The PDK used here is IHP SG13G2 with a modified .lib file: the timing, capacitance and power values were changed, while the .lef, .gds and wire RC files are unchanged. All results below are for the modified .lib, and differ from what the original PDK gives.

### src/rtl/ff_share_arbiter.sv
// Round-robin arbiter granting NREQ requesters write access to one shared WIDTH-bit register.
// Define FFARB_LOCK_EN to add the lock input that lets the current owner commit back-to-back.
module ff_share_arbiter #(
  parameter int NREQ  = 4,
  parameter int WIDTH = 8
) (
  input  logic                    Clock,
  input  logic                    Resetn,
  input  logic [NREQ-1:0]         req,
  input  logic [NREQ*WIDTH-1:0]   wdata,
  input  logic                    Clear,
`ifdef FFARB_LOCK_EN
  input  logic                    lock,
`endif
  output logic [NREQ-1:0]         gnt,
  output logic                    ack,
  output logic [WIDTH-1:0]        Q,
  output logic [$clog2(NREQ)-1:0] owner,
  output logic                    busy
);

  localparam int IW = $clog2(NREQ);

  typedef enum logic [1:0] {IDLE, GRANT, COMMIT} state_t;

  state_t        state, state_next;
  logic [IW-1:0] ptr, gidx, pick_idx;
  logic          pick_found, held, lock_hold;

  assign held = req[gidx];

`ifdef FFARB_LOCK_EN
  assign lock_hold = lock & held;
`else
  assign lock_hold = 1'b0;
`endif

  // Search from ptr upward; walking offsets downward lets the nearest hit win.
  always_comb begin
    pick_found = 1'b0;
    pick_idx   = '0;
    for (int off = NREQ - 1; off >= 0; off--) begin
      if (req[(int'(ptr) + off) % NREQ]) begin
        pick_found = 1'b1;
        pick_idx   = IW'((int'(ptr) + off) % NREQ);
      end
    end
  end

  always_ff @(posedge Clock or negedge Resetn) begin
    if (!Resetn) state <= IDLE;
    else         state <= state_next;
  end

  always_comb begin
    state_next = state;
    case (state)
      IDLE:    if (!Clear && pick_found) state_next = GRANT;
      GRANT:   state_next = held ? COMMIT : IDLE;
      COMMIT:  state_next = lock_hold ? GRANT : IDLE;
      default: state_next = IDLE;
    endcase
  end

  always_comb begin
    ack  = (state == COMMIT);
    busy = (state != IDLE);
  end

  // Clear only acts in IDLE; the commit edge is the GRANT->COMMIT transition.
  always_ff @(posedge Clock or negedge Resetn) begin
    if (!Resetn) begin
      gnt   <= '0;
      gidx  <= '0;
      ptr   <= '0;
      Q     <= '0;
      owner <= '0;
    end else begin
      case (state)
        IDLE: begin
          if (Clear) begin
            Q <= '0;
          end else if (pick_found) begin
            gnt  <= NREQ'(1) << pick_idx;
            gidx <= pick_idx;
          end
        end
        GRANT: begin
          gnt <= '0;
          if (held) begin
            Q     <= wdata[int'(gidx)*WIDTH +: WIDTH];
            owner <= gidx;
          end
        end
        COMMIT: begin
          if (lock_hold) gnt <= NREQ'(1) << gidx;
          else           ptr <= (int'(gidx) == NREQ - 1) ? '0 : gidx + 1'b1;
        end
        default: ;
      endcase
    end
  end

endmodule

### config.mk
export PLATFORM = ihp-sg13g2
export DESIGN_NAME = ff_share_arbiter
export DESIGN_NICKNAME = d
export VERILOG_FILES = /design/src/rtl/ff_share_arbiter.sv
export SDC_FILE = /design/constraint.sdc
export NUM_CORES = 1
export LEC_CHECK = 0
export ABC_AREA = 0
export BUFFER_PORTS_ARGS = -buffer_cell sg13g2_buf_2
export CORE_MARGIN = 24
export CORE_UTILIZATION = 44
export CTS_CLUSTER_SIZE = 6
export DETAILED_ROUTE_END_ITERATION = 6
export GPL_ROUTABILITY_DRIVEN = 0
export LIB_FILES = /design/modified/sg13g2_stdcell_typ_1p20V_25C.lib
export PLACE_DENSITY = 0.77
export SYNTH_ARGS = -nofsm -noshare
export SYNTH_HDL_FRONTEND = slang
export SYNTH_SLANG_ARGS = --single-unit
### constraint.sdc
create_clock -name Clock -period 1.25 [get_ports Clock]
set_input_delay 0.25 -clock Clock [delete_from_list [all_inputs] [get_ports Clock]]
set_output_delay 0.25 -clock Clock [all_outputs]
set_load 0.01 [all_outputs]
### ihp-sg13g2_excerpts/config.mk
# From ihp-sg13g2/config.mk (excerpt)
# The design's config.mk overrides what is set with ?=.
export DONT_USE_CELLS += \
sg13g2_lgcp_1 \
sg13g2_sighold \
sg13g2_slgcp_1 \
sg13g2_dfrbp_2
export MIN_ROUTING_LAYER    ?= Metal2
export MAX_ROUTING_LAYER    ?= Metal5
### ihp-sg13g2_excerpts/tech.lef
# From ihp-sg13g2/lef/sg13g2_tech.lef (excerpt)
LAYER Metal1
  TYPE ROUTING ;
  DIRECTION HORIZONTAL ;
  PITCH 0.42 ;
  WIDTH 0.16 ;
END Metal1
LAYER Metal2
  TYPE ROUTING ;
  DIRECTION VERTICAL ;
  PITCH 0.48 ;
  WIDTH 0.20 ;
END Metal2
LAYER Metal3
  TYPE ROUTING ;
  DIRECTION HORIZONTAL ;
  PITCH 0.42 ;
  WIDTH 0.20 ;
END Metal3
LAYER Metal4
  TYPE ROUTING ;
  DIRECTION VERTICAL ;
  PITCH 0.48 ;
  WIDTH 0.20 ;
END Metal4
LAYER Metal5
  TYPE ROUTING ;
  DIRECTION HORIZONTAL ;
  PITCH 0.42 ;
  WIDTH 0.20 ;
END Metal5
# From ihp-sg13g2/lef/sg13g2_stdcell.lef (excerpt)
SITE CoreSite
  CLASS CORE ;
  SIZE 0.48 BY 3.78 ;
END CoreSite
### ihp-sg13g2_excerpts/setRC.tcl
# From ihp-sg13g2/setRC.tcl (excerpt)
# kohm/um and pF/um, for estimates until the routed wires are extracted.
set_layer_rc -layer Metal2 -resistance 2.53519E-03 -capacitance 1.69121E-04
set_layer_rc -layer Metal3 -resistance 1.54329E-03 -capacitance 1.82832E-04
set_layer_rc -layer Metal4 -resistance 6.31424E-04 -capacitance 1.66454E-04
set_layer_rc -layer Metal5 -resistance 6.84051E-04 -capacitance 8.57431E-05
set_wire_rc -signal -resistance 2.07259E-03 -capacitance 1.73072E-04
set_wire_rc -clock -resistance 2.48603E-03 -capacitance 1.44812E-04
### ihp-sg13g2_excerpts/modified/cells.lib
/* modified .lib (not the original values) */
/* An excerpt, not the whole library; the values are the modified ones that the flow read. It holds,
   for a selection of cell families, the type with the most total area after synthesis (run 1). Some
   cells of the worst setup path after synthesis (run 1) are included. Delay tables are given for
   some arcs of that path, cut to the rows and columns near its slews and loads. Of an arc's
   conditions, only those that set its delay on the path are kept. Further tables are examples, with
   their first few index points only. Everything else is left out. */
/* /design/modified/sg13g2_stdcell_typ_1p20V_25C.lib (modified) */
library (sg13g2_stdcell_typ_1p20V_25C) {
  delay_model : table_lookup;
  capacitive_load_unit (1,pf);
  leakage_power_unit : "1pW";
  time_unit : "1ns";
  voltage_unit : "1V";
  nom_voltage : 1.2;
  power_lut_template (POWER_7x7ds1) {
    variable_1 : input_transition_time;
    variable_2 : total_output_net_capacitance;
  }
  lu_table_template (TIMING_DELAY_7x7ds1) {
    variable_1 : input_net_transition;
    variable_2 : total_output_net_capacitance;
  }
  power_lut_template (passive_POWER_7x1ds1) {
    variable_1 : input_transition_time;
  }
  cell (sg13g2_a21o_1) {
    area : 12.7008;
    cell_leakage_power : 87.0628;
    pin (X) {
      direction : "output";
      function : "((A1*A2)+B1)";
      timing () {
        related_pin : "B1";
        timing_sense : positive_unate;
        timing_type : combinational;
        when : "(A1 * !A2)";
        cell_fall (TIMING_DELAY_7x7ds1) {
          index_1 ("0.0186, 0.0966, 0.174");
          index_2 ("0.001, 0.0234");
          values ( \
            "0.106365, 0.182609", \
            "0.144609, 0.221291", \
            "0.172466, 0.250941" \
          );
        }
      }
      internal_power () {
        related_pin : "B1";
        rise_power (POWER_7x7ds1) {
          index_1 ("0.0186, 0.0966");
          index_2 ("0.001, 0.0234, 0.039");
          values ( \
            "0.00908898, 0.00969415, 0.00969623", \
            "0.00857121, 0.00908482, 0.00927982" \
          );
        }
      }
    }
    pin (A1) {
      direction : "input";
      capacitance : 0.00345133;
    }
    pin (A2) {
      direction : "input";
      capacitance : 0.00356532;
    }
    pin (B1) {
      direction : "input";
      capacitance : 0.00334217;
    }
  }
  cell (sg13g2_and2_1) {
    area : 9.072;
    cell_leakage_power : 97.7031;
    pin (X) {
      direction : "output";
      function : "(A*B)";
      timing () {
        related_pin : "B";
        timing_sense : positive_unate;
        timing_type : combinational;
        cell_fall (TIMING_DELAY_7x7ds1) {
          index_1 ("0.0186, 0.0966");
          index_2 ("0.001, 0.0234, 0.039");
          values ( \
            "0.0737338, 0.141558, 0.183622", \
            "0.116839, 0.18602, 0.228257" \
          );
        }
      }
    }
    pin (A) {
      direction : "input";
      capacitance : 0.00256799;
    }
    pin (B) {
      direction : "input";
      capacitance : 0.00256148;
    }
  }
  cell (sg13g2_buf_4) {
    area : 14.5152;
    pin (X) {
      direction : "output";
      function : "A";
      timing () {
        related_pin : "A";
        timing_sense : positive_unate;
        timing_type : combinational;
        cell_rise (TIMING_DELAY_7x7ds1) {
          index_1 ("0.0186, 0.0966, 0.174");
          index_2 ("0.001, 0.0936, 0.156");
          values ( \
            "0.0992078, 0.205061, 0.266692", \
            "0.157587, 0.265096, 0.326406", \
            "0.198897, 0.309868, 0.370941" \
          );
        }
      }
    }
    pin (A) {
      direction : "input";
      capacitance : 0.00433152;
    }
  }
  cell (sg13g2_buf_8) {
    area : 23.5872;
    cell_leakage_power : 741.178;
    pin (X) {
      direction : "output";
      function : "A";
      timing () {
        related_pin : "A";
        timing_sense : positive_unate;
        timing_type : combinational;
        cell_rise (TIMING_DELAY_7x7ds1) {
          index_1 ("0.0186, 0.0966");
          index_2 ("0.001, 0.1872");
          values ( \
            "0.0782186, 0.180195", \
            "0.13115, 0.234773" \
          );
        }
      }
    }
    pin (A) {
      direction : "input";
      capacitance : 0.010022;
    }
  }
  cell (sg13g2_dfrbpq_1) {
    area : 48.9888;
    cell_leakage_power : 556.462;
    pin (Q) {
      direction : "output";
      function : "IQ";
      timing () {
        related_pin : "CLK";
        timing_sense : non_unate;
        timing_type : rising_edge;
        cell_rise (TIMING_DELAY_7x7ds1) {
          index_1 ("0.0186, 0.0966");
          index_2 ("0.001, 0.0234");
          values ( \
            "0.168817, 0.23928", \
            "0.209394, 0.280478" \
          );
        }
      }
    }
    pin (CLK) {
      direction : "input";
      capacitance : 0.00299125;
      internal_power () {
        rise_power (passive_POWER_7x1ds1) {
          index_1 ("0.0186, 0.0966, 0.174");
          values ( \
            "0.0109363, 0.0105539, 0.01058" \
          );
        }
      }
    }
    pin (D) {
      direction : "input";
      capacitance : 0.00153319;
    }
    pin (RESET_B) {
      direction : "input";
      capacitance : 0.00549359;
    }
    ff (IQ,IQN) {
      clear : "RESET_B'";
      clocked_on : "CLK";
      next_state : "D";
    }
  }
  cell (sg13g2_inv_1) {
    area : 5.4432;
    cell_leakage_power : 55.4428;
    pin (Y) {
      direction : "output";
      function : "!(A)";
      timing () {
        related_pin : "A";
        timing_sense : negative_unate;
        timing_type : combinational;
        cell_rise (TIMING_DELAY_7x7ds1) {
          index_1 ("0.0186, 0.0966");
          index_2 ("0.001, 0.0234, 0.039");
          values ( \
            "0.0232381, 0.0959335, 0.144795", \
            "0.0450117, 0.143938, 0.194746" \
          );
        }
      }
    }
    pin (A) {
      direction : "input";
      capacitance : 0.00329757;
    }
  }
  cell (sg13g2_mux4_1) {
    area : 38.1024;
    cell_leakage_power : 474.275;
    pin (X) {
      direction : "output";
      function : "(A0*(!S0*!S1))+(A1*(S0*!S1))+(A2*(!S0*S1))+(A3*(S0*S1))";
      timing () {
        related_pin : "S0";
        timing_sense : negative_unate;
        timing_type : combinational;
        when : "(A2 * !A3 * S1)";
        cell_fall (TIMING_DELAY_7x7ds1) {
          index_1 ("0.0186, 0.0966, 0.174");
          index_2 ("0.001, 0.0234");
          values ( \
            "0.261079, 0.369544", \
            "0.314134, 0.42241", \
            "0.347978, 0.456136" \
          );
        }
      }
      internal_power () {
        related_pin : "S1";
        rise_power (POWER_7x7ds1) {
          index_1 ("0.0186, 0.0966, 0.174");
          index_2 ("0.001, 0.0234, 0.039");
          values ( \
            "0.0117496, 0.0122224, 0.0122946", \
            "0.0122132, 0.0127858, 0.0128234", \
            "0.0126429, 0.013076, 0.0131897" \
          );
        }
      }
    }
    pin (A0) {
      direction : "input";
      capacitance : 0.00292152;
    }
    pin (A1) {
      direction : "input";
      capacitance : 0.00289773;
    }
    pin (A2) {
      direction : "input";
      capacitance : 0.0029201;
    }
    pin (A3) {
      direction : "input";
      capacitance : 0.00298495;
    }
    pin (S0) {
      direction : "input";
      capacitance : 0.00866122;
    }
    pin (S1) {
      direction : "input";
      capacitance : 0.00526895;
    }
  }
  cell (sg13g2_nand3_1) {
    area : 9.072;
    cell_leakage_power : 77.5945;
    pin (Y) {
      direction : "output";
      function : "!(A*B*C)";
      timing () {
        related_pin : "A";
        timing_sense : negative_unate;
        timing_type : combinational;
        cell_rise (TIMING_DELAY_7x7ds1) {
          index_1 ("0.0186, 0.0966, 0.174");
          index_2 ("0.001, 0.0234, 0.039");
          values ( \
            "0.0363784, 0.12693, 0.188329", \
            "0.0699978, 0.187963, 0.251336", \
            "0.0866803, 0.236463, 0.307139" \
          );
        }
      }
    }
    pin (A) {
      direction : "input";
      capacitance : 0.00354212;
    }
    pin (B) {
      direction : "input";
      capacitance : 0.00370167;
    }
    pin (C) {
      direction : "input";
      capacitance : 0.00366438;
    }
  }
  cell (sg13g2_nor2b_1) {
    area : 9.072;
    cell_leakage_power : 136.771;
    pin (Y) {
      direction : "output";
      function : "!(A+!B_N)";
      timing () {
        related_pin : "A";
        timing_sense : negative_unate;
        timing_type : combinational;
        cell_rise (TIMING_DELAY_7x7ds1) {
          index_1 ("0.0186, 0.0966, 0.174");
          index_2 ("0.001, 0.0234, 0.039");
          values ( \
            "0.0565152, 0.268941, 0.41321", \
            "0.0932066, 0.325376, 0.469829", \
            "0.112986, 0.378883, 0.525614" \
          );
        }
      }
    }
    pin (A) {
      direction : "input";
      capacitance : 0.00263113;
    }
    pin (B_N) {
      direction : "input";
      capacitance : 0.00203934;
    }
  }
  cell (sg13g2_o21ai_1) {
    area : 9.072;
    cell_leakage_power : 141.837;
    pin (Y) {
      direction : "output";
      function : "!((A1+A2)*B1)";
      timing () {
        related_pin : "A1";
        timing_sense : negative_unate;
        timing_type : combinational;
        cell_rise (TIMING_DELAY_7x7ds1) {
          index_1 ("0.0186, 0.0966, 0.174");
          index_2 ("0.001, 0.0234, 0.039");
          values ( \
            "0.0882308, 0.295188, 0.436899", \
            "0.12586, 0.337962, 0.480047", \
            "0.150327, 0.37457, 0.517175" \
          );
        }
      }
    }
    pin (A1) {
      direction : "input";
      capacitance : 0.00293325;
    }
    pin (A2) {
      direction : "input";
      capacitance : 0.00290632;
    }
    pin (B1) {
      direction : "input";
      capacitance : 0.00279238;
    }
  }
  cell (sg13g2_or2_1) {
    area : 9.072;
    cell_leakage_power : 57.4475;
    pin (X) {
      direction : "output";
      function : "(A+B)";
      timing () {
        related_pin : "A";
        timing_sense : positive_unate;
        timing_type : combinational;
        cell_rise (TIMING_DELAY_7x7ds1) {
          index_1 ("0.0186, 0.0966");
          index_2 ("0.001, 0.0234");
          values ( \
            "0.0529847, 0.115001", \
            "0.0879186, 0.150426" \
          );
        }
      }
    }
    pin (A) {
      direction : "input";
      capacitance : 0.00323406;
    }
    pin (B) {
      direction : "input";
      capacitance : 0.00300923;
    }
  }
  cell (sg13g2_xnor2_1) {
    area : 14.5152;
    cell_leakage_power : 107.122;
    pin (Y) {
      direction : "output";
      function : "!(A^B)";
      timing () {
        related_pin : "A";
        timing_sense : non_unate;
        timing_type : combinational;
        cell_rise (TIMING_DELAY_7x7ds1) {
          index_1 ("0.0186, 0.0966");
          index_2 ("0.001, 0.0234");
          values ( \
            "0.0495005, 0.169638", \
            "0.0745634, 0.198911" \
          );
        }
      }
    }
    pin (A) {
      direction : "input";
      capacitance : 0.00579044;
    }
    pin (B) {
      direction : "input";
      capacitance : 0.00524096;
    }
  }
}
# results with the modified .lib
==> Cells and area after synthesis (run 1), for the excerpt's cell types <==
{ "synth_cell_usage": {"columns": ["cell_type", "count", "total_area_um2"], "rows": [
  ["dfrbpq_1", 20, 979.8],
  ["mux4_1", 9, 342.9],
  ["a21o_1", 9, 114.3],
  ["and2_1", 8, 72.6],
  ["o21ai_1", 6, 54.4],
  ["buf_8", 2, 47.2],
  ["nor2b_1", 5, 45.4],
  ["or2_1", 4, 36.3],
  ["nand3_1", 3, 27.2],
  ["inv_1", 3, 16.3],
  ["buf_4", 1, 14.5],
  ["xnor2_1", 1, 14.5],
  ["types not in the excerpt (17)", 31, 370.0],
  ["all cells", 102, 2135.4]
]} }

==> Slew, load and delay along the worst setup path after synthesis (run 1) <==
Ideal clock, no wire load.
{ "synth_path_start": {"kind": "register -> register", "launch_clk_at_ns": 0.0000} }
{ "synth_path_arcs": {"columns": ["cell_type", "pins", "edge_in_out", "input_slew_ns", "fanout", "load_pF", "cell_delay_ns"], "rows": [
  ["dfrbpq_1", "CLK to Q", "rise to rise", 0.0000, 1, 0.0102, 0.1880],
  ["buf_8", "A to X", "rise to rise", 0.0566, 4, 0.0355, 0.1230],
  ["buf_4", "A to X", "rise to rise", 0.0457, 10, 0.0778, 0.2078],
  ["mux4_1", "S0 to X", "rise to fall", 0.1293, 1, 0.0025, 0.3357],
  ["and2_1", "B to X", "fall to fall", 0.0554, 1, 0.0033, 0.1010],
  ["a21o_1", "B1 to X", "fall to fall", 0.0274, 1, 0.0015, 0.1126]
]} }
{ "synth_path_end": {"arrival_time_ns": 1.0680, "required_ns": 1.1193, "path_slack_ns": 0.0513} }

# results with the modified .lib
==> results of run 1 <==
## logic make-up (layout without fill, tap and decap cells)
| kind of cell | after synthesis | in the layout | synth area share, % |
|---|---|---|---|
| and+or+nand+nor | 35 | 35 | 16.5 |
| muxes | 14 | 14 | 20.3 |
| buffers and inverters | 8 | 84 | 4.33 |
| DFF | 20 | 20 | 45.9 |
| AOI/OAI and AO/OA | 24 | 24 | 12.3 |
| xor gates and xnor gates | 1 | 1 | 0.680 |
## per-stage QoR
stage          hold slack [ns]  instances  utilization (%)  TNS [ns]
2_1_floorplan            0.352        102                -         0
3_3_place_gp             0.344        170             61.2   -0.0517
3_5_place_dp             0.344        170             61.2    -0.737
4_1_cts                  0.256        175             63.0         0
5_1_grt                  0.264        178             63.6    -0.338
6_report                 0.260        178             63.6         0
## per-layer routing
layer,vias to the layer above,wire [um],track usage (%)
Metal5,-,0,0
Metal4,0,115,0
Metal3,30,1730,6.60
Metal2,486,3350,15.4
Metal1,555,-,-
## final timing paths
| kind | to | startpoint | depth (start not counted) | slack (ns) |
|---|---|---|---|---|
| max | Q[3] | gidx[0] | 4 | 0.03 |
| min reg2reg | Q[6] | Q[6] | 1 | 0.37 |
| min | state[0] | Clear | 2 | 0.26 |
| max reg2reg | Q[3] | gidx[0] | 4 | 0.03 |
| max in group asynchronous | gnt[2] | Resetn | 2 | 0.69 |
| min in group asynchronous | Q[1] | Resetn | 1 | 0.27 |
## sequential cells by signal (all words and copies together), names as in the netlist
| name | flops |
|---|---|
| owner | 2 |
| gnt | 4 |
| state | 2 |
| Q | 8 |
| ptr | 2 |
| gidx | 2 |
## layout by cell type, fill, tap and decap left out, drive strengths merged, types with 2 or more instances in the layout
master	synthesis	routed
inv	4	4
mux2	5	5
dfrbpq	20	20
or2	4	4
buf	4	80
a21o	9	9
nand3b	2	2
nor2b	6	6
nand3	3	3
nor2	3	3
nand2	3	3
a21oi	5	5
o21ai	6	6
mux4	9	9
and2	9	9
a22oi	4	4
## worst register-to-register path: stages (launching register included)
cell,delay [ns]
dfrbpq_2,0.24
mux4_1,0.32
and2_2,0.14
a21oi_2,0.21
a21o_1,0.19
## timing repair
item                                    4_1_cts  5_1_grt
endpoints found under the setup margin        9       14
pin swaps                                     1        9
endpoints found under the hold margin         0        0
gates resized for setup                       3        1
hold buffers                                  0        0
setup buffers                                 0        3
## power breakdown
part,internal [mW],switching [mW],total [mW]
clock network,0.208,0.143,0.351
logic,0.993,0.446,1.44
registers,1.16,0.118,1.28
## area by class of cell
cell class                      count  area (sq um)
Fill cell                         237          1630
Multi-Input combinational cell     74          1070
Sequential cell                    20           983
Timing Repair Buffer               75           697
Clock buffer                        5          72.6
Inverter                            4          23.6
==> impl_results.md, run 1 <==
* Outcome: complete, no violations
* Hold Violations, Final at 0
* First-pass GRT wire length at between 7000 and 8000 um
* H-tree depth at 2
* DRC at 0
* CP Class: register to register
* Final net count at 219
* Crit path cell chain: mux4_1 -> and2_2 -> a21oi_2 -> a21o_1
* Maximum VDD drop at roughly 17,000 uV
* Buffers & Inverters on Critical Path at 0
* Design area at 2840 sq um
* Clock latency on the worst-skew pair at 0.27 ns
* DIE AREA at 13,800 sq um
* Core area at between 4000 and 5000 sq um
* Sequential area share after synthesis at roughly 46%
* CP max stage delay at 0.32 ns
* I/O Buffers at 54
* Die Wd at 118 um
* Antenna cell count at 0
* Most used DFF post-synth: dfrbpq_1
* Syn_area_per_cell at around 21 sq um
* RSZ-0062 raised after global routing: true
* IO Count at 55
* Cell taking the most area after synthesis: dfrbpq_1
* P_leak at 98.5 nW
* Place WS at -0.0690 ns
* Worst slew pin tran at 0.251 ns
* GRT Total Usage at 5.24%
* Critical path's slowest cell: mux4_1
* First-pass DRT Iterations at 4
* Total wire length at 5190 um
* Number of synthesized register bits at 20
* Share of cells above drive strength 1 at between 40 and 50%
* Max-Cap Viols at 0
* Crit. End Element: register
* Final cycle utilization of the critical path at 97.7%
* Most frequent cells after synthesis: dfrbpq_1, a21o_1, mux4_1
* Vias at about 1,100
* Count leader, synth: dfrbpq_1
* CP Max Fanout at 8
* Hold crit path type: input pin to register
* Synth cell types at 29
* Clk pin slew, worst setup/hold paths at 0.06 ns
* Post-route setup slack at 0.0283 ns
* CTS tree: built
* Gr ovfl total at 0
* Tmin final at 1.22 ns
* Largest net degree at the start of global routing at 9
* Vias per cell at 6.02
* Startpoint Class: register
* TAP cells at 0
* Worst path arrival time at 1.37 ns
* Row cnt at 17
* Critical Path RT at 1.39 ns
* Achievable Freq at 819 MHz
* Detailed Place HPWL at 4480 um
* DR iter-0 viols at 92
* Syn Inst Count at around 100
* Starting Density at a little under half
* Per-cell routed wire length at roughly 29 um
* Slew Limit Headroom at 90.0%
* Synth Cell Area at 2140 sq um
* Post-route ant nets at 0
* Vias in the first global route at about 1,100
* Fin Clk Skew at 0.00384 ns
* Area share of the largest cell type after synthesis at around 46%
* Final setup viols at 0
* Max-fanout violation count at 0
* Num CTS Buffers at 5
* Synth area leaders: dfrbpq_1, mux4_1, a21o_1, mux2_1, and2_1
* CP top delay family: compound AO/OA/AOI/OAI gates
* Root buf cell: buf_4
* Max Buffers Root-to-Sink at 2
* Die Height at 118 um
* Tot Pwr at 3.07 mW
* Synth-to-Final Area Change at 33.1%
* Initial antenna violation count at 0
* Area after DPL at 2740 sq um
* Clk sinks at 20
* Power per cell area at 1080 nW/um^2
* Final Slew Violations at 0
* Net count after synthesis at 141
* Synthesis Warnings at 1
Power figures use the tool's default switching activity.
==> run 2: changes to the inputs <==
--- a/config.mk
+++ b/config.mk
@@ -9,6 +9,7 @@
 export BUFFER_PORTS_ARGS = -buffer_cell sg13g2_buf_2
 export CORE_MARGIN = 24
 export CORE_UTILIZATION = 44
+export CTS_BUF_LIST = sg13g2_buf_8 sg13g2_buf_16
 export CTS_CLUSTER_SIZE = 6
 export DETAILED_ROUTE_END_ITERATION = 6
 export GPL_ROUTABILITY_DRIVEN = 0
# results with the modified .lib
==> impl_results.md, run 2 (synthesis results as in run 1) <==
* Final net count at 217
* Setup TNS at 0 ns
* CTS Hold Bufs at 0
* First-pass DRT Iterations at 4
* Starting Density at 47.7%
* Max-Cap Viols at 0
* Crit path cell chain: mux4_1 -> and2_2 -> a21oi_2 -> a21o_1
* Detailed Place HPWL at between 4000 and 5000 um
* H-tree depth at 2
* Power per cell area at around 1100 nW/um^2
* Worst Setup SP: gidx[0]
* Initial antenna violation count at 0
* Die Height at approximately 120 um
* DRC at 0
* Reg2reg path depth at 4
* CP Max Fanout at 8
* Metal2 wire length at 3290 um
* WHS Path Cells at 2
* Fin Clk Skew at 0.00179 ns
* Final cycle utilization of the critical path at 97.2%
* Finished Layout Cells at 176
* Hold Violations, Final at 0
* Tot Pwr at between 3 and 4 mW
* Crit. End Element: register
* Maximum VDD drop at 8350 uV
* Root buf cell: buf_8
* FF/Latch Area at 985 sq um
* CTS tree: built
* Largest register by flop count: Q
* Final Slew Violations at 0
* Metal4 wire length at 107 um
* Final setup viols at 0
* I/O Buffers at 54
* Worst path arrival time at 1.29 ns
* Reg2reg start: gidx[0]
* Area after DPL at about 2700 sq um
* CP Class: register to register
* Worst slew pin tran at 0.251 ns
* TAP cells at 0
* RSZ-0062 raised after global routing: true
* Slew Limit Headroom at 90.0%
* Vias at 1,050
* Post-route ant nets at 0
* Row cnt at 17
* First-pass GRT wire length at between 7000 and 8000 um
* Most frequent cells in the layout: buf_2, dfrbpq_1, buf_1, mux4_1, a21o_1
* Num CTS Buffers at 5
* DR iter-0 viols at 65
* Hold WS at between 0.3 and 0.4 ns
* DIE AREA at approximately 14,000 sq um
* Vias per cell at 5.97
* Clk pin slew, worst setup/hold paths at 0.04 ns
* Share of cells above drive strength 1 at ~44%
* Vias in the first global route at 1,140
* Total wire length at between 5000 and 6000 um
* Area of the multi-input gates at 1070 sq um
* IO Count at 55
* P_leak at 99.2 nW
* Gr ovfl total at 0
* Largest net degree at the start of global routing at 9
* Max FFs per register at 8
* Design area at 2870 sq um
* Placed cells at 170
* WL Metal3 at around 1700 um
* Fillers at 234
* Startpoint Class: register
* Antenna cell count at 0
* Most common cell after layout, fill and taps aside: buf_2
* Max Buffers Root-to-Sink at 2
* Top flop regs: Q x8, gnt x4
* Max-fanout violation count at 0
* Per-cell routed wire length at 29.0 um
* Clock latency on the worst-skew pair at about 0.21 ns
* CP Capture Point: Q[3]
* Achievable Freq at 823 MHz
* Die Wd at 118 um
* R2r setup slk at 0.04 ns
* Critical Path RT at around 1.3 ns
* CP max stage delay at 0.32 ns
* Clk sinks at 20
* GRT Total Usage at 5.27%
* Tmin final at 1.21 ns
* Critical path's slowest cell: mux4_1
* R2r endpoint: Q[3]
* Synth-to-Final Area Change at 34.4%
* Outcome: complete, no violations
* Hold crit path type: input pin to register
* Core area at 4470 sq um
## run 2: changes by cell type in the layout (fill, tap and decap cells not counted), sizes merged
cell  previous run  this run
buf             80        78
## run 2: routing by layer
metal / track usage [%] / vias to the layer above / part of all wire [%]
Metal5: 0 / - / 0
Metal4: 0 / 0 / 2.1
Metal3: 6.55 / 25 / 33
Metal2: 15.6 / 473 / 64
Metal1: - / 552 / -
## run 2: final cells by class
type	count	area share [%]
Sequential cell	20	34.3
Inverter	4	0.822
Multi-Input combinational cell	74	37.2
Timing Repair Buffer	73	23.6
Clock buffer	5	4.11
## run 2: power by group
| group | internal, mW | switching, mW | total, mW |
|---|---|---|---|
| registers | 1.16 | 0.117 | 1.28 |
| logic | 0.980 | 0.445 | 1.43 |
| clock network | 0.417 | 0.165 | 0.582 |
## run 2: critical path: cells and delay by family, from the launching register on
kind | cells | cell delay [ns]
simple gates | 1 | 0.14
compound gates | 2 | 0.40
flops | 1 | 0.23
mux | 1 | 0.32
## run 2: through the flow
stage / setup WS [ns] / utilization, %
after floorplan: 0.0513 / -
after global placement: -0.00662 / 61.2
after detailed placement: -0.0690 / 61.2
after CTS: 0.0206 / 63.9
after global routing: -0.0362 / 64.2
final: 0.0354 / 64.2
## run 2: worst min-delay path by stage
stage	from	end	slack [ns]
CTS	Clear	state[0]	0.32
global placement	Q[7]	Q[7]	0.34
global route	Clear	state[0]	0.34
finish	Clear	state[0]	0.33
floorplan	Resetn	Q[0]	0.35
detailed placement	Q[1]	Q[1]	0.34
## run 2: repair_timing
action	in CTS	in global routing
setup buffers	0	1
resized for setup	2	2
endpoints found under the setup margin	9	13
pin swaps	1	10
==> run 3: changes to the inputs <==
==> constraint.sdc (replaced) <==
create_clock -name Clock -period 1 [get_ports Clock]
set_input_delay 0.2 -clock Clock [delete_from_list [all_inputs] [get_ports Clock]]
set_output_delay 0.2 -clock Clock [all_outputs]
set_load 0.01 [all_outputs]
# results with the modified .lib
==> impl_results.md, run 3 (synthesis results as in run 1) <==
* Failing checks: negative setup slack
* Switching power at 0.965 mW
* Detailed Place HPWL at 4570 um
* Worst path arrival time at approximately 1.3 ns
* H-tree depth at 2
* Crit path cell chain: mux4_1 -> and2_2 -> a21oi_2 -> a21o_1
* Finished Layout Cells at 183
* Post-route setup slack at -0.199 ns
* CTS tree: built
* Achievable Freq at between 800 and 900 MHz
* Slew Limit Headroom at 88.3%
* Maximum VDD drop at 11,100 uV
* Hold WS at about 0.33 ns
* Antenna cell count at 0
* Tot Pwr at 4.27 mW
* Post-route ant nets at 0
* Outcome: complete, but fails checks
* Sequential power share at 37.7%
* Top flop regs: Q x8, gnt x4
* Final setup viols at 18
* Final cycle utilization of the critical path at 120%
* First-pass GRT wire length at 8010 um
* Critical path's slowest cell: mux4_1
* Fin Clk Skew at ~0.0032 ns
* Max FFs per register at 8
* IO Count at 55
* Die Height at 118 um
* Largest register by flop count: Q
* Final net count at 222
* Sw frac at 22.6%
* Placed cells at about 170
* Max-fanout violation count at 0
* Starting Density at between 40 and 50%
* Clk pin slew, worst setup/hold paths at around 0.04 ns
* Clock latency on the worst-skew pair at 0.21 ns
* Pint at 3.31 mW
* Vias in the first global route at 1,104
* Share of cells above drive strength 1 at between 40% and 50%
* Logic pwr share at 44.6%
* Tmin final at 1.20 ns
* Core area at 4470 sq um
* Reg2reg path depth at 4
* Gr ovfl total at 0
* Row cnt at 17
* Most frequent cells in the layout: buf_2, dfrbpq_1, buf_1, buf_8
* Crit. End Element: register
* Clk sinks at 20
* CP Max Fanout at 8
* R2r endpoint: Q[2]
* DRC at 0
* CP max stage delay at 0.30 ns
* Die Wd at 118 um
* Initial antenna violation count at 0
* CP Class: register to register
* TAP cells at 0
* R2r setup slk at -0.20 ns
* Hold crit path type: input pin to async pin
* Hold Violations, Final at 0
* Num CTS Buffers at 5
* Power per cell area at approximately 1400 nW/um^2
* Clock group share of total power at ~18%
* Worst slew pin tran at 0.292 ns
* Startpoint Class: register
* Max-Cap Viols at 0
* DR iter-0 viols at 69
* DIE AREA at around 14,000 sq um
* RSZ-0062 raised after global routing: true
* Per-cell routed wire length at around 30 um
* Final Util at roughly two thirds
* Final Slew Violations at 0
* First-pass DRT Iterations at 4
* Vias at ~1,100
* GRT Total Usage at roughly 5.5%
* Total wire length at 5500 um
* Most common cell after layout, fill and taps aside: buf_2
* I/O Buffers at 54
* P_leak at 98.3 nW
* Max Buffers Root-to-Sink at 2
* Fillers at 208
* Largest net degree at the start of global routing at 9
* Critical Path RT at 1.09 ns
* Vias per cell at 5.89
* Root buf cell: buf_8
* Synth-to-Final Area Change at 39.8%
* Reg2reg start: gidx[0]
-- run 3: worst max path at each step --
stage,cells past startpoint,start,end
3_3_place_gp,6,req[3],gnt[2]
3_5_place_dp,6,req[3],gnt[0]
4_1_cts,4,gidx[0],Q[2]
2_1_floorplan,6,gidx[0],Q[0]
5_1_grt,4,gidx[0],Q[6]
6_report,4,gidx[0],Q[2]
-- run 3: repair_timing --
item | 4_1_cts | 5_1_grt
pin swaps | 5 | 3
hold buffers | 0 | 0
setup endpoints to repair | 20 | 19
setup buffers | 1 | 2
gates resized for setup | 4 | 12
-- run 3: per-stage QoR --
step / worst slack, ns / cell area [sq um] / TNS [ns]
2_1_floorplan: -0.189 / 2150 / -1.79
3_3_place_gp: -0.257 / 2760 / -3.22
3_5_place_dp: -0.294 / 2760 / -3.56
4_1_cts: -0.187 / 2910 / -2.35
5_1_grt: -0.275 / 2990 / -3.93
6_report: -0.199 / 2990 / -2.50
-- run 3: cell type report --
cell class                      count  area (sq um)  share of cell area, %
Sequential cell                    20           987                   33.0
Clock inverter                      2          10.9                  0.365
Timing Repair Buffer               78           767                   25.7
Multi-Input combinational cell     74          1080                   36.1
Inverter                            4          23.6                  0.790
Clock buffer                        5           118                   3.95
-- run 3: metal layers --
metal	vias up	global-route usage (%)	share of wire [%]	wire [um]
Metal1	564	-	-	-
Metal2	483	17.2	65	3550
Metal3	31	6.27	32	1780
Metal4	0	0	3.0	165
Metal5	-	0	0	0
-- run 3: power by group through the flow --
stage          clock [mW]  sequential (mW)  combinational (mW)
3_5_place_dp            0             1.61                1.74
4_1_cts             0.762             1.60                1.78
2_1_floorplan           0             1.62                1.29
3_3_place_gp            0             1.60                1.70
5_1_grt             0.793             1.64                2.02
6_report            0.755             1.61                1.91
-- run 3: worst max-delay path, delay by kind of cell (launching register included) --
family             cells  cell delay (ns)
AOI/OAI and AO/OA      2             0.41
DFF                    1             0.23
muxes                  1             0.30
and+or+nand+nor        1             0.14
